File: config.mk
export PLATFORM = asap7
export DESIGN_NAME = button_event_fsm_flat
export DESIGN_NICKNAME = d
export VERILOG_FILES = /design/src/rtl/button_event_fsm_pkg.sv /design/src/rtl/button_event_fsm_if.sv /design/src/rtl/button_event_fsm_evt_slot.sv /design/src/rtl/button_event_fsm.sv /design/src/flat_wrapper.sv
export SDC_FILE = /design/constraint.sdc
export NUM_CORES = 1
export LEC_CHECK = 0
export BUFFER_PORTS_ARGS = -buffer_cell BUFx2_ASAP7_75t_R
export CORE_MARGIN = 1
export CORE_UTILIZATION = 45
export CORNER = BC
export CTS_BUF_LIST = BUFx2_ASAP7_75t_R
export CTS_CLUSTER_SIZE = 8
export DETAILED_ROUTE_END_ITERATION = 8
export HOLD_SLACK_MARGIN = 12.0
export PLACE_DENSITY_LB_ADDON = 0.2
export SLEW_MARGIN = 20
export SYNTH_ARGS = -nofsm -noshare
export SYNTH_HDL_FRONTEND = slang
export SYNTH_SLANG_ARGS = --single-unit
File: constraint.sdc
# times in ps, capacitances in fF
create_clock -name clk -period 210 [get_ports clk]
set_input_delay 10.5 -clock clk [delete_from_list [all_inputs] [get_ports clk]]
set_output_delay 10.5 -clock clk [all_outputs]
set_load 2 [all_outputs]
File: src/rtl/button_event_fsm_pkg.sv
// Shared types for the button gesture classifier.
// Event codes, FSM states and a sizing helper.
package button_evt_pkg;

  typedef enum logic [2:0] {
    IDLE,
    PRESSED,
    LONG_HELD,
    WAIT_GAP,
    SECOND_PRESSED
  } btn_state_t;

  typedef enum logic [1:0] {
    EVT_REPEAT = 2'b00,
    EVT_SHORT  = 2'b01,
    EVT_LONG   = 2'b10,
    EVT_DOUBLE = 2'b11
  } evt_code_t;

  function automatic int max2(int a, int b);
    return (a > b) ? a : b;
  endfunction

  function automatic int max3(int a, int b, int c);
    return max2(max2(a, b), c);
  endfunction

endpackage

File: src/rtl/button_event_fsm_if.sv
// Event output slot bundle: valid/ready handshake
// plus the sticky drop flag.
interface button_event_fsm_if;
  logic       evt_valid;
  logic [1:0] evt_code;
  logic       evt_ready;
  logic       evt_overflow;

  modport master (
    output evt_valid,
    output evt_code,
    output evt_overflow,
    input  evt_ready
  );

  modport slave (
    input  evt_valid,
    input  evt_code,
    input  evt_overflow,
    output evt_ready
  );
endinterface

File: src/rtl/button_event_fsm_evt_slot.sv
// Single-entry event register with valid/ready
// and a sticky overflow flag for dropped events.
module evt_slot
  import button_evt_pkg::*;
(
  input  logic       clk,
  input  logic       rst,
  input  logic       i_push,
  input  evt_code_t  i_code,
  input  logic       i_ready,
  output logic       o_valid,
  output logic [1:0] o_code,
  output logic       o_overflow
);

  logic       r_valid;
  logic [1:0] r_code;
  logic       r_ovf;

  // Load on push, drop if full and not draining, clear on accept.
  always_ff @(posedge clk) begin
    if (rst) begin
      r_valid <= 1'b0;
      r_code  <= 2'b00;
      r_ovf   <= 1'b0;
    end else if (i_push) begin
      if (r_valid && !i_ready) begin
        r_ovf <= 1'b1;
      end else begin
        r_valid <= 1'b1;
        r_code  <= i_code;
      end
    end else if (r_valid && i_ready) begin
      r_valid <= 1'b0;
    end
  end

  assign o_valid    = r_valid;
  assign o_code     = r_code;
  assign o_overflow = r_ovf;

endmodule

File: src/rtl/button_event_fsm.sv
// Classifies debounced button gestures as short, long or double.
// Define HOLD_REPEAT_EN for auto-repeat events while held long.
module button_event_fsm
  import button_evt_pkg::*;
#(
  parameter int FPGA_CLK    = 50000000,
  parameter int LONG_MS     = 1000,
  parameter int GAP_MS      = 300,
  parameter int LONG_CYCLES = FPGA_CLK / 1000 * LONG_MS,
  parameter int GAP_CYCLES  = FPGA_CLK / 1000 * GAP_MS,
`ifdef HOLD_REPEAT_EN
  parameter int REPEAT_CYCLES = FPGA_CLK / 10,
  parameter int CNT_BITS =
    $clog2(max3(LONG_CYCLES, GAP_CYCLES, REPEAT_CYCLES) + 1)
`else
  parameter int CNT_BITS =
    $clog2(max2(LONG_CYCLES, GAP_CYCLES) + 1)
`endif
) (
  input  logic                clk,
  input  logic                rst,
  input  logic                btn_level,
  button_event_fsm_if.master  evt
);

  localparam logic [CNT_BITS-1:0] LONG_LAST =
    CNT_BITS'(LONG_CYCLES - 1);
  localparam logic [CNT_BITS-1:0] GAP_LAST =
    CNT_BITS'(GAP_CYCLES - 1);
  localparam logic [CNT_BITS-1:0] CNT_ONE =
    CNT_BITS'(1);
`ifdef HOLD_REPEAT_EN
  localparam logic [CNT_BITS-1:0] REP_LAST =
    CNT_BITS'(REPEAT_CYCLES - 1);
`endif

  btn_state_t          r_state;
  logic [CNT_BITS-1:0] r_cnt;
  logic                r_btn_q;
  logic                r_push;
  evt_code_t           r_code;

  logic w_rise;
  logic w_fall;

  assign w_rise = btn_level & ~r_btn_q;
  assign w_fall = ~btn_level & r_btn_q;

  // Gesture FSM; release beats a same-cycle timeout in every state.
  always_ff @(posedge clk) begin
    if (rst) begin
      r_state <= IDLE;
      r_cnt   <= '0;
      r_btn_q <= 1'b0;
      r_push  <= 1'b0;
      r_code  <= EVT_REPEAT;
    end else begin
      r_btn_q <= btn_level;
      r_push  <= 1'b0;
      unique case (r_state)
        IDLE: begin
          if (w_rise) begin
            r_state <= PRESSED;
            r_cnt   <= '0;
          end
        end
        PRESSED: begin
          if (w_fall) begin
            r_state <= WAIT_GAP;
            r_cnt   <= '0;
          end else if (r_cnt == LONG_LAST) begin
            r_state <= LONG_HELD;
            r_cnt   <= '0;
            r_push  <= 1'b1;
            r_code  <= EVT_LONG;
          end else begin
            r_cnt <= r_cnt + CNT_ONE;
          end
        end
        LONG_HELD: begin
          if (w_fall) begin
            r_state <= IDLE;
            r_cnt   <= '0;
`ifdef HOLD_REPEAT_EN
          end else if (r_cnt == REP_LAST) begin
            r_cnt  <= '0;
            r_push <= 1'b1;
            r_code <= EVT_REPEAT;
          end else begin
            r_cnt <= r_cnt + CNT_ONE;
`endif
          end
        end
        WAIT_GAP: begin
          if (w_rise) begin
            r_state <= SECOND_PRESSED;
            r_cnt   <= '0;
          end else if (r_cnt == GAP_LAST) begin
            r_state <= IDLE;
            r_cnt   <= '0;
            r_push  <= 1'b1;
            r_code  <= EVT_SHORT;
          end else begin
            r_cnt <= r_cnt + CNT_ONE;
          end
        end
        SECOND_PRESSED: begin
          if (w_fall) begin
            r_state <= IDLE;
            r_cnt   <= '0;
            r_push  <= 1'b1;
            r_code  <= EVT_DOUBLE;
          end
        end
        default: begin
          r_state <= IDLE;
          r_cnt   <= '0;
        end
      endcase
    end
  end

  evt_slot u_slot (
    .clk        (clk),
    .rst        (rst),
    .i_push     (r_push),
    .i_code     (r_code),
    .i_ready    (evt.evt_ready),
    .o_valid    (evt.evt_valid),
    .o_code     (evt.evt_code),
    .o_overflow (evt.evt_overflow)
  );

endmodule

File: src/flat_wrapper.sv
// flat-port wrapper written by rule: the top's interface ports become plain ports
module button_event_fsm_flat import button_evt_pkg::*;
#(
  parameter int FPGA_CLK    = 50000000,
  parameter int LONG_MS     = 1000,
  parameter int GAP_MS      = 300,
  parameter int LONG_CYCLES = FPGA_CLK / 1000 * LONG_MS,
  parameter int GAP_CYCLES  = FPGA_CLK / 1000 * GAP_MS,

  parameter int CNT_BITS =
    $clog2(max2(LONG_CYCLES, GAP_CYCLES) + 1)

)
  (clk, rst, btn_level, evt_evt_valid, evt_evt_code, evt_evt_overflow, evt_evt_ready);
  button_event_fsm_if evt_i ();
  input  logic clk;
  input  logic rst;
  input  logic btn_level;
  output wire logic [$bits(evt_i.evt_valid)-1:0] evt_evt_valid;
  output wire logic [$bits(evt_i.evt_code)-1:0] evt_evt_code;
  output wire logic [$bits(evt_i.evt_overflow)-1:0] evt_evt_overflow;
  input wire logic [$bits(evt_i.evt_ready)-1:0] evt_evt_ready;
  assign evt_evt_valid = evt_i.evt_valid;
  assign evt_evt_code = evt_i.evt_code;
  assign evt_evt_overflow = evt_i.evt_overflow;
  assign evt_i.evt_ready = evt_evt_ready;
  button_event_fsm #(.FPGA_CLK(FPGA_CLK), .LONG_MS(LONG_MS), .GAP_MS(GAP_MS), .LONG_CYCLES(LONG_CYCLES), .GAP_CYCLES(GAP_CYCLES), .CNT_BITS(CNT_BITS)) u_core (.clk(clk), .rst(rst), .btn_level(btn_level), .evt(evt_i));
endmodule
Word-level counts from Yosys, hierarchy flattened
Cells that the tools add are included.
{"block": "totals", "regBits": 37, "elab_cells": 72, "ram_bits": 0, "romBits": 0, "mem_count": 0, "latchBits": 0}
{"block": "op_classes", "n_eq_ne": 16, "mux": 29, "n_addsub": 1, "div": 0, "n_reduce_logical": 13, "shift": 0, "order_cmp": 0, "multipliers": 0, "bitwise": 5}
{"cell": "2-to-1 mux 26 bit", "n": 6}
{"cell": "case mux 26 bit (4 select lines)", "n": 1}
{"cell": "adder 26 x 1 -> 26 bit, second input constant", "n": 1}
{"cell": "equality test 26 x 24 -> 1 bit, second input constant", "n": 1}
{"cell": "equality test 26 bit, second input constant", "n": 1}
{"cell": "2-to-1 mux 3 bit", "n": 6}
{"cell": "case mux 3 bit (4 select lines)", "n": 1}
{"cell": "2-to-1 mux 2 bit", "n": 5}
{"cell": "inequality test 2 x 1 -> 1 bit, second input constant", "n": 5}
{"cell": "2-to-1 mux 1 bit", "n": 8}
{"cell": "AND reduction 2 bit", "n": 4}
{"cell": "equality test 3 x 2 -> 1 bit, second input constant", "n": 2}
{"cell": "inequality test 2 bit, second input constant", "n": 3}
{"cell": "inequality test 3 x 1 -> 1 bit, second input constant", "n": 2}
{"cell": "case mux 2 bit (3 select lines)", "n": 1}
{"cell": "AND reduction 6 bit", "n": 1}
{"cell": "AND reduction 4 bit", "n": 1}
{"cell": "equality test 3 x 1 -> 1 bit, second input constant", "n": 1}
{"cell": "equality test 3 bit, second input constant", "n": 1}
{"cell": "logical NOT 3 bit", "n": 1}
{"cell": "inverter 1 bit", "n": 3}
{"cell": "case mux 1 bit (3 select lines)", "n": 1}
{"cell": "nonzero test 3 bit", "n": 1}
{"cell": "bitwise AND 1 bit", "n": 2}
{"cell": "other kinds (4)", "n": 5}

Logic depth before layout (Yosys ltp)
Gate-level depths: netlist (run 1).
{"block": "depth", "ltp_word": 4, "depth_mapped": 8}

Hierarchy
A second synthesis (run 1) with hierarchy kept.
{"block": "hier_totals", "hier_cells": 216, "hier_area_um2": 27.979}
{"mod": "button_event_fsm", "seq_area_each_um2": 9.623, "instances": 1, "area_per_inst_um2": 25.705, "cells_per_inst": 198}
{"mod": "evt_slot", "seq_area_each_um2": 1.166, "instances": 1, "area_per_inst_um2": 2.274, "cells_per_inst": 18}

Least setup slack after synthesis (run 1)
No wires, ideal clock.
{"block": "synth_path", "path_type": "reg2reg", "startpoint": "reg u_core.r_cnt[13]", "endpoint": "reg u_core.r_cnt[5]", "arrival_ps": 230.6, "setup_slack_ps": -30.7, "period_less_slack_ps": 240.7, "path_stages_with_launch": 8, "setup_time_ps": 10.1, "cell_sequence": "DFFHQNx1 -> OR3x1 -> OR5x1 -> OR4x1 -> AO221x2 -> AND3x2 -> BUFx6f -> OA211x2"}
{"block": "synth_via", "elab_chain_cells": 4, "elab_cells_between_ends": 7, "classes_between": "eq/ne: 2; mux: 5"}
{"item": "from (decl)", "line": "button_event_fsm.sv:38", "rtl": "logic [CNT_BITS-1:0] r_cnt;"}
{"item": "from (signal assigned)", "line": "button_event_fsm.sv:77", "rtl": "r_cnt <= r_cnt + CNT_ONE;"}
{"item": "from (signal assigned)", "line": "button_event_fsm.sv:104", "rtl": "r_cnt <= r_cnt + CNT_ONE;"}
{"item": "equality test 26 bit or equality test 26 x 24 -> 1 bit (tied branches)", "line": "button_event_fsm.sv:71, button_event_fsm.sv:98"}
{"item": "2-to-1 mux 26 bit, on equally long branches", "line": "button_event_fsm.sv:71, button_event_fsm.sv:98"}
{"item": "2-to-1 mux 26 bit, on equally long branches", "line": "button_event_fsm.sv:68, button_event_fsm.sv:95"}
{"item": "case mux 26 bit (4 select lines) *", "line": "button_event_fsm.sv:60", "rtl": "unique case (r_state)"}
Mark *: on every way between the ends. The rest lies on a longest branch, timed or not.
A chain may end at the register's enable or synchronous reset.

Final worst setup path (run 1)
{"block": "layout_path", "startpoint": "reg u_core.r_cnt[1]", "endpoint": "reg u_core.r_cnt[19]"}
{"block": "layout_via", "elab_chain_cells": 4, "elab_cells_between_ends": 8, "classes_between": "add/sub: 1; eq/ne: 2; mux: 5"}
{"item": "adder 26 x 1 -> 26 bit (tied with other cells)", "line": "button_event_fsm.sv:77, button_event_fsm.sv:104"}
{"item": "2-to-1 mux 26 bit, on equally long branches", "line": "button_event_fsm.sv:71, button_event_fsm.sv:98"}
{"item": "2-to-1 mux 26 bit, on equally long branches", "line": "button_event_fsm.sv:68, button_event_fsm.sv:95"}
{"item": "case mux 26 bit (4 select lines) *", "line": "button_event_fsm.sv:60"}
Marked as above.

==> metrics, run 1 <==
Layout Cells excl Fill 339; Final period util 1.07; Required @ worst endpoint 244 ps; # DRC 0; root buffer cell BUFx2; GR Overflow Total 0; CP Cell Sequence OR4x1 > OR4x1 > OR4x1 > BUFx3 > OR3x1 > XNOR2x2 > AND2x4; H-tree depth 2; Die Ht 9.72 um; Worst Hold Class primary input to flip-flop; most frequent cells in the layout BUFx3, DFFHQNx1, BUFx2; largest net degree at the start of global routing 15; DP Cell Count 312; Final Hold Violating Endpoints 0; CTS tree done; most common cell after layout, fill and taps aside BUFx3; Pleak 26.4 nW; clock transition at the registers of the reported paths 29 ps; CP max stage delay 43 ps; Yosys reg bits 37; P&R area growth vs syn 32.4%; Clock Skew 4.00 ps; Cells after Synth 208; Starting Density 0.463; Syn Area/Cell 0.129 um2; reg2reg start u_core.r_cnt[1]; placed instance area 32.7 um2; Post-DP HPWL 376 um; endpoint class of the critical path flip-flop; GRT Util Overall 0.0671; routed len/inst 1.46 um; Yosys Warn Count 1; Synth Cell Area 26.8 um2; Compound-Gate Fraction of Synth Area 0.173; VDD IR max 3680 uV; footprint of the multi-input gates 14.9 um2; post-route minimum period 225 ps; # setup viols final 30; startpoint class of the critical path flip-flop; DRT Pass-1 Iters 2; Psw 0.152 mW; Worst Hold Launch evt_evt_ready; cts bufs inserted 5; most used routing layer M3; # diodes 0; switching share of power 0.288; P per Cell Area 14800 nW/um2; sequential cell area 10.8 um2; GRT M2 Usage 0.125; I/O pins 8; pin slew with the least headroom to its limit 66.3 ps; M4 Use GR 0.0228; Worst Reg2Reg Path Length in Cells 7; Critical Path AT 259 ps; 1st-iter DRT viols 30; Detailed Route WL 495 um; Logic pwr share 0.207; register area share after synthesis 0.402; most used cell, CP OR4x1; unrepaired setup endpoints after global routing true; Sink Count 37; slowest CP cell DFFHQNx1; number of port buffers 7; M3 Use GR 0.155; overall power 0.527 mW; Max Slew Vio Count 0; Detail Route Antenna Nets 0; fmax 4.44 GHz; status finished, violations left; first-pass GRT wire length 856 um; die area 94.5 um2; Cell variety after synth 29; Rows 28; nets 286; Clock Power Share 0.259; final RePlAce weighted congestion 0.520; Flop pwr share 0.534; adder-cell share of the synthesized area 0; CORE AREA 58.0 um2; synthesized net count 212; Design Area, Final 35.5 um2; WHS Path Cells 5; Hold EP u_core.u_slot.o_valid; largest family of logic cells by synthesized area simple AND/OR/NAND/NOR gates; worst reg2reg setup slack -15 ps; r2r endpoint u_core.r_cnt[19]; DR vias/cell 6.15; ratio of cells with drive above 1 in the final layout 0.488; failing checks setup timing; critical path type flip-flop to flip-flop; Max-Cap Viols 0; setup slack after layout -15.3 ps; DP Worst Slack -25.0 ps; crit path max fanout 4; final hold slack 19.2 ps; vias 2084; Pint 0.375 mW; clock latency on the worst-skew pair 40 ps; Clock Tree Buf Depth 2; Simple-Gate Fraction of Synth Area 0.337; vias in the first global route 2099; Fillers 322; XOR/XNOR share of the synthesized area 0.0299; Max-slew headroom 0.793; Die W 9.72 um
power by group through the flow:
stage | combinational (mW) | clock, mW | sequential, mW
after floorplan | 0.0647 | 0 | 0.292
after global placement | 0.0881 | 0 | 0.292
after detailed placement | 0.0889 | 0 | 0.292
after CTS | 0.105 | 0.138 | 0.282
after global routing | 0.112 | 0.145 | 0.282
final | 0.109 | 0.136 | 0.282
worst max-delay path: cells and delay by family (launching register included):
| kind | cells | cell delay, ps |
|---|---|---|
| xor+xnor | 1 | 24 |
| flops | 1 | 43 |
| buf+inv | 1 | 17 |
| simple gates | 5 | 136 |
kinds of logic after synthesis:
| family | count (synthesis) |
|---|---|
| buffers and inverters | 28 |
| DFF | 37 |
| xor gates and xnor gates | 5 |
| AOI/OAI and AO/OA | 38 |
| and+or+nand+nor | 100 |
through the flow:
| stage | setup TNS (ps) | utilization |
|---|---|---|
| floorplan | -383 | - |
| global placement | -318 | 0.564 |
| detailed placement | -384 | 0.564 |
| CTS | -327 | 0.608 |
| global route | -433 | 0.613 |
| finish | -279 | 0.613 |
Yosys cell counts (all sizes together):
library cell,n,share of area
AOI22,1,0.0054
XNOR2,2,0.012
XOR2,3,0.018
AOI211,3,0.020
DFFHQN,37,0.40
OA21,7,0.027
AO221,1,0.0060
AOI21,2,0.0087
NAND2,17,0.055
OR5,2,0.0087
AO21,3,0.0098
NOR2,8,0.026
OA31,1,0.0082
OR3,16,0.052
OAI21,7,0.030
AND4,1,0.0038
BUF,8,0.026
AO22,1,0.0049
AND2,16,0.052
AND3,19,0.063
AO33,1,0.0054
INV,20,0.033
OA211,11,0.048
OR4,13,0.050
OR2,8,0.026
layout make-up:
class	instances	share of cell area
clock buffers	5	0.0103
multi-input cells	143	0.421
clock inverters	3	0.00616
well taps	56	0.0460
repair buffers	75	0.188
flip-flops and latches	37	0.304
inverters	20	0.0246
sequential cells by signal, indices dropped and copies added, names as in the netlist:
name                      flops
u_core.u_slot.o_valid         1
u_core.r_code                 2
u_core.r_push                 1
u_core.u_slot.o_overflow      1
u_core.r_cnt                 26
u_core.r_btn_q                1
u_core.r_state                3
u_core.u_slot.o_code          2
routing by layer:
metal | wire [um] | vias up
M7 | 0 | -
M6 | 0 | 0
M5 | 10 | 0
M4 | 23 | 12
M3 | 274 | 64
M2 | 188 | 1136
M1 | - | 872
how the worst max path moves through the flow:
stage / start / endpoint / depth (start not counted)
after CTS: u_core.r_cnt[15] / u_core.r_cnt[4] / 7
after detailed placement: u_core.r_state[1] / u_core.r_cnt[4] / 7
after global placement: u_core.r_state[1] / u_core.r_cnt[4] / 7
after floorplan: u_core.r_cnt[4] / u_core.r_cnt[25] / 7
after global routing: u_core.r_cnt[2] / u_core.r_cnt[19] / 7
final: u_core.r_cnt[1] / u_core.r_cnt[19] / 7
repair_timing:
item,CTS,global route
endpoints found under the hold margin,6,0
pin swaps,23,16
setup endpoints to repair,29,32
resized for setup,14,2
gates cloned,1,0
setup buffers,8,2
hold buffers,9,0
No activity file was read; power rests on OpenSTA's default activity.
==> inputs of run 2 (changes only) <==
--- a/config.mk
+++ b/config.mk
@@ -14,6 +14,7 @@
 export DETAILED_ROUTE_END_ITERATION = 8
 export HOLD_SLACK_MARGIN = 12.0
 export PLACE_DENSITY_LB_ADDON = 0.2
+export SKIP_CTS_REPAIR_TIMING = 1
 export SLEW_MARGIN = 20
 export SYNTH_ARGS = -nofsm -noshare
 export SYNTH_HDL_FRONTEND = slang
==> metrics, run 2 (synthesis gave the netlist of run 1 again) <==
most frequent cells in the layout BUFx3, DFFHQNx1, BUFx2; Critical Path AT 268 ps; Max-slew headroom 0.793; wire length on M4 22 um; critical path's top delay family simple AND/OR/NAND/NOR gates; Worst Hold Class primary input to flip-flop; overall power 0.530 mW; Pleak 26.6 nW; Clock Tree Buf Depth 2; DP Worst Slack -25.0 ps; startpoint class of the critical path flip-flop; Clock Power Share 0.258; pin slew with the least headroom to its limit 66.1 ps; P&R area growth vs syn 33.0%; # setup viols final 30; slowest CP cell DFFHQNx1; CP max stage delay 43 ps; vias 2046; placed instance area 32.7 um2; Required @ worst endpoint 250 ps; # DRC 0; nets 288; Flop pwr share 0.532; fmax 4.39 GHz; final setup TNS -407 ps; unrepaired setup endpoints after global routing true; final RePlAce weighted congestion 0.520; most used cell, CP OR4x1; Sink Count 37; first-pass GRT wire length 822 um; Max-Cap Viols 0; VDD IR max 3840 uV; Die Ht 9.72 um; Die W 9.72 um; switching share of power 0.288; sequential cell area 10.8 um2; cts bufs inserted 5; Starting Density 0.463; Psw 0.153 mW; failing checks setup timing; DR vias/cell 6.00; setup slack after layout -17.7 ps; Rows 28; Post-DP HPWL 376 um; clock transition at the registers of the reported paths 29 ps; H-tree depth 2; DP Cell Count 312; 1st-iter DRT viols 19; routed len/inst 1.46 um; M3 WL 271 um; CP Cell Sequence OR4x1 > OR3x2 > OR4x1 > AO221x2 > AND3x4 > BUFx2 > AND3x1; flip-flop count of the largest register after layout 26; Pint 0.377 mW; status finished, violations left; Fillers 316; CORE AREA 58.0 um2; Max Slew Vio Count 0; most common cell after layout, fill and taps aside BUFx3; P per Cell Area 14800 nW/um2; footprint of the multi-input gates 15.0 um2; GRT Util Overall 0.0645; # diodes 0; largest net degree at the start of global routing 15; endpoint class of the critical path flip-flop; Detailed Route WL 498 um; critical path type flip-flop to flip-flop; I/O pins 8; Logic pwr share 0.211; CTS tree done; Final period util 1.08; GR Overflow Total 0; Final Hold Violating Endpoints 0; top flop regs u_core.r_cnt (26), u_core.r_state (3); post-route minimum period 228 ps; number of port buffers 7; crit path max fanout 7; largest reg by FF count u_core.r_cnt; Clock Skew 3.96 ps; die area 94.5 um2; root buffer cell BUFx2; clock latency on the worst-skew pair 40 ps; vias in the first global route 1989; Detail Route Antenna Nets 0; ratio of cells with drive above 1 in the final layout 0.495; WL M2 193 um; DRT Pass-1 Iters 2; Layout Cells excl Fill 341; Worst Path Buf+Inv 1; Design Area, Final 35.7 um2
-- run 2: changes by cell type in the layout (fill, tap and decap cells not counted), sizes merged --
cell | before | now
BUF | 80 | 82
-- run 2: cell type report --
class / instances / share of cell area
Multi-Input combinational cell: 143 / 0.419
Inverter: 20 / 0.0245
Clock buffer: 5 / 0.0102
Tap cell: 56 / 0.0458
Clock inverter: 3 / 0.00613
Timing Repair Buffer: 77 / 0.191
Sequential cell: 37 / 0.303
-- run 2: power groups by stage --
stage	Sequential (mW)	Clock (mW)	Combinational, mW
final	0.282	0.136	0.111
after floorplan	0.292	0	0.0647
after detailed placement	0.292	0	0.0889
after global routing	0.282	0.145	0.116
after global placement	0.292	0	0.0881
after CTS	0.281	0.138	0.0892
-- run 2: per-stage QoR --
stage	util	hold slack [ps]
6_report	0.616	18.8
5_1_grt	0.616	19.1
4_1_cts	0.574	-25.6
3_5_place_dp	0.564	20.4
3_3_place_gp	0.564	20.3
2_1_floorplan	-	5.23
-- run 2: worst paths after layout --
kind / start / endpoint / slack, ps / cells past startpoint
max reg2reg: u_core.r_cnt[1] / u_core.r_cnt[24] / -18 / 7
min reg2reg: u_core.u_slot.o_overflow / u_core.u_slot.o_overflow / 49 / 2
max: u_core.r_cnt[1] / u_core.r_cnt[24] / -18 / 7
min: evt_evt_ready / u_core.u_slot.o_valid / 19 / 5
-- run 2: metal layers --
metal,vias to the layer above,global-route usage,share of wire
M4,9,0.0207,0.044
M2,1101,0.125,0.39
M6,0,0,0
M7,-,0,0
M5,0,0.0167,0.020
M1,876,-,-
M3,60,0.146,0.54
-- run 2: worst min-delay path, cell delays in order --
cell and delay (ps):
BUFx2 10, BUFx2 11, BUFx2 12, NOR2x1 10, OA21x2 18
==> inputs of run 3 (changes only) <==
--- a/config.mk
+++ b/config.mk
@@ -18,4 +18,6 @@
 export SLEW_MARGIN = 20
 export SYNTH_ARGS = -nofsm -noshare
 export SYNTH_HDL_FRONTEND = slang
+export SYNTH_HIERARCHICAL = 1
+export SYNTH_MINIMUM_KEEP_SIZE = 0
 export SYNTH_SLANG_ARGS = --single-unit
==> metrics, run 3 <==
status finished, violations left; failing checks setup timing; Rows 28; Pleak 27.9 nW; Final Util 0.614; root buffer cell BUFx2; CORE AREA 59.2 um2; P&R area growth vs syn 29.8%; CTS tree done; Detail Route Antenna Nets 0; Simple-Gate Fraction of Synth Area 0.350; most common cell after layout, fill and taps aside BUFx3; Cell variety after synth 33; Critical Path AT 252 ps; top cells by count, synth DFFHQNx1, INVx1, NAND2x1, AND3x1, OR3x1; Syn Area/Cell 0.130 um2; # setup viols final 13; Post-DP HPWL 377 um; top flop regs u_core/r_cnt (26), u_core/r_state (3); first-pass GRT wire length 800 um; top_reg_cell synth DFFHQNx1; Die W 9.89 um; vias in the first global route 1888; endpoint class of the critical path flip-flop; largest family of logic cells by synthesized area simple AND/OR/NAND/NOR gates; Synth area leader DFFHQNx1; final RePlAce weighted congestion 0.526; Final period util 1.05; GR Overflow Total 0; DR vias/cell 6.12; final hold slack 13.6 ps; Starting Density 0.473; Clock Skew 3.84 ps; GRT Util Overall 0.0620; most frequent cell after synthesis DFFHQNx1; CP max stage delay 42 ps; setup slack after layout -9.63 ps; nets 295; # DRC 0; overall power 0.520 mW; cts bufs inserted 5; Required @ worst endpoint 242 ps; critical path type flip-flop to flip-flop; Final Hold Violating Endpoints 0; vias 2129; startpoint class of the critical path flip-flop; Area contributors post-synth DFFHQNx1, NAND2x1, AND3x1; routed len/inst 1.43 um; number of port buffers 7; flip-flop count of the largest register after layout 26; Detailed Route WL 498 um; clock transition at the registers of the reported paths 28 ps; # diodes 0; Worst Hold Class primary input to flip-flop; Max Slew Vio Count 0; slowest CP cell DFFHQNx1; Max-slew headroom 0.835; post-route minimum period 220 ps; most used cell, CP OR4x1; VDD IR max 2730 uV; Synth async-reset ratio 0; Cells after Synth 216; pin slew with the least headroom to its limit 53.0 ps; critical path's top delay family simple AND/OR/NAND/NOR gates; Yosys reg bits 37; P per Cell Area 14300 nW/um2; unrepaired setup endpoints after global routing true; Worst Path Buf+Inv 0; Clock Tree Buf Depth 2; Die Ht 9.89 um; fmax 4.55 GHz; DRT Pass-1 Iters 2; H-tree depth 2; XOR/XNOR share of the synthesized area 0.0349; Synth top area share 0.386; largest net degree at the start of global routing 13; 1st-iter DRT viols 30; clock latency on the worst-skew pair 40 ps; Max-Cap Viols 0; most frequent cells in the layout BUFx3, DFFHQNx1, INVx1; I/O pins 8; ratio of cells with drive above 1 in the final layout 0.483; die area 97.7 um2; Yosys Warn Count 34; CP Cell Sequence OR4x1 > OR4x2 > OR3x1 > OR4x1 > XOR2x2 > AND2x4; largest reg by FF count u_core/r_cnt; crit path max fanout 4; Compound-Gate Fraction of Synth Area 0.157; adder-cell share of the synthesized area 0; Synth Cell Area 28.0 um2; Sink Count 37; register area share after synthesis 0.386; synthesized net count 220
[run 3: changes by cell type after synthesis, moves of 3 or more]
cell / previous run / this run
AND3x1: 18 / 15
OR3x1: 16 / 12
INVx1: 20 / 24
OR2x2: 8 / 3
AND2x2: 16 / 11
OR4x1: 12 / 4
OR4x2: 1 / 6
OR3x4: 0 / 4
AND4x1: 1 / 4
AND5x1: 0 / 3
[run 3: kinds of logic after synthesis]
| kind of cell | count (synthesis) |
|---|---|
| buf+inv | 34 |
| xor+xnor | 6 |
| simple gates | 100 |
| flops | 37 |
| compound gates | 39 |
[run 3: metrics by stage]
step	cell area (um2)	setup TNS [ps]	setup slack, ps	instances
2_1_floorplan	28.1	-295	-34.4	216
3_3_place_gp	34.0	-130	-10.1	324
3_5_place_dp	34.0	-139	-11.3	324
4_1_cts	34.5	-111	-10.7	332
5_1_grt	36.3	-172	-13.6	348
6_report	36.3	-68.7	-9.63	348
[run 3: metal layers]
layer	global-route usage	share of wire	vias up	wire (um)
M7	0	0	-	0
M6	0	0	0	0
M5	0.0151	0.014	0	7
M4	0.0186	0.060	9	30
M3	0.129	0.49	69	245
M2	0.136	0.43	1149	214
M1	-	-	902	-
[run 3: path summary, 6_finish.rpt]
| path | from | end | slack, ps | cells after the start |
|---|---|---|---|---|
| max reg2reg | u_core/r_cnt[4] | u_core/r_cnt[20] | -10 | 6 |
| min | evt_evt_ready | u_core/u_slot/o_code[0] | 14 | 4 |
| min reg2reg | u_core/r_code[1] | u_core/r_code[1] | 47 | 2 |
| max | u_core/r_cnt[4] | u_core/r_cnt[20] | -10 | 6 |
[run 3: final cells by class]
cell class	count	area (um2)
Clock buffer	5	0.365
Timing Repair Buffer	77	6.77
Fill cell	335	22.9
Inverter	24	1.05
Multi-Input combinational cell	146	15.5
Sequential cell	37	10.8
Clock inverter	3	0.219
Tap cell	56	1.63
[run 3: where the power goes]
group | total [mW] | switching, mW | internal [mW] | leakage [nW]
Clock | 0.137 | 0.0971 | 0.0398 | 0.364
Sequential | 0.277 | 0.00496 | 0.272 | 6.09
Combinational | 0.106 | 0.0539 | 0.0525 | 21.5
[run 3: worst register-to-register path, stage by stage (launching register included)]
cell      delay, ps
DFFHQNx1         42
OR4x1            31
OR4x2            37
OR3x1            29
OR4x1            34
XOR2x2           28
AND2x4           13
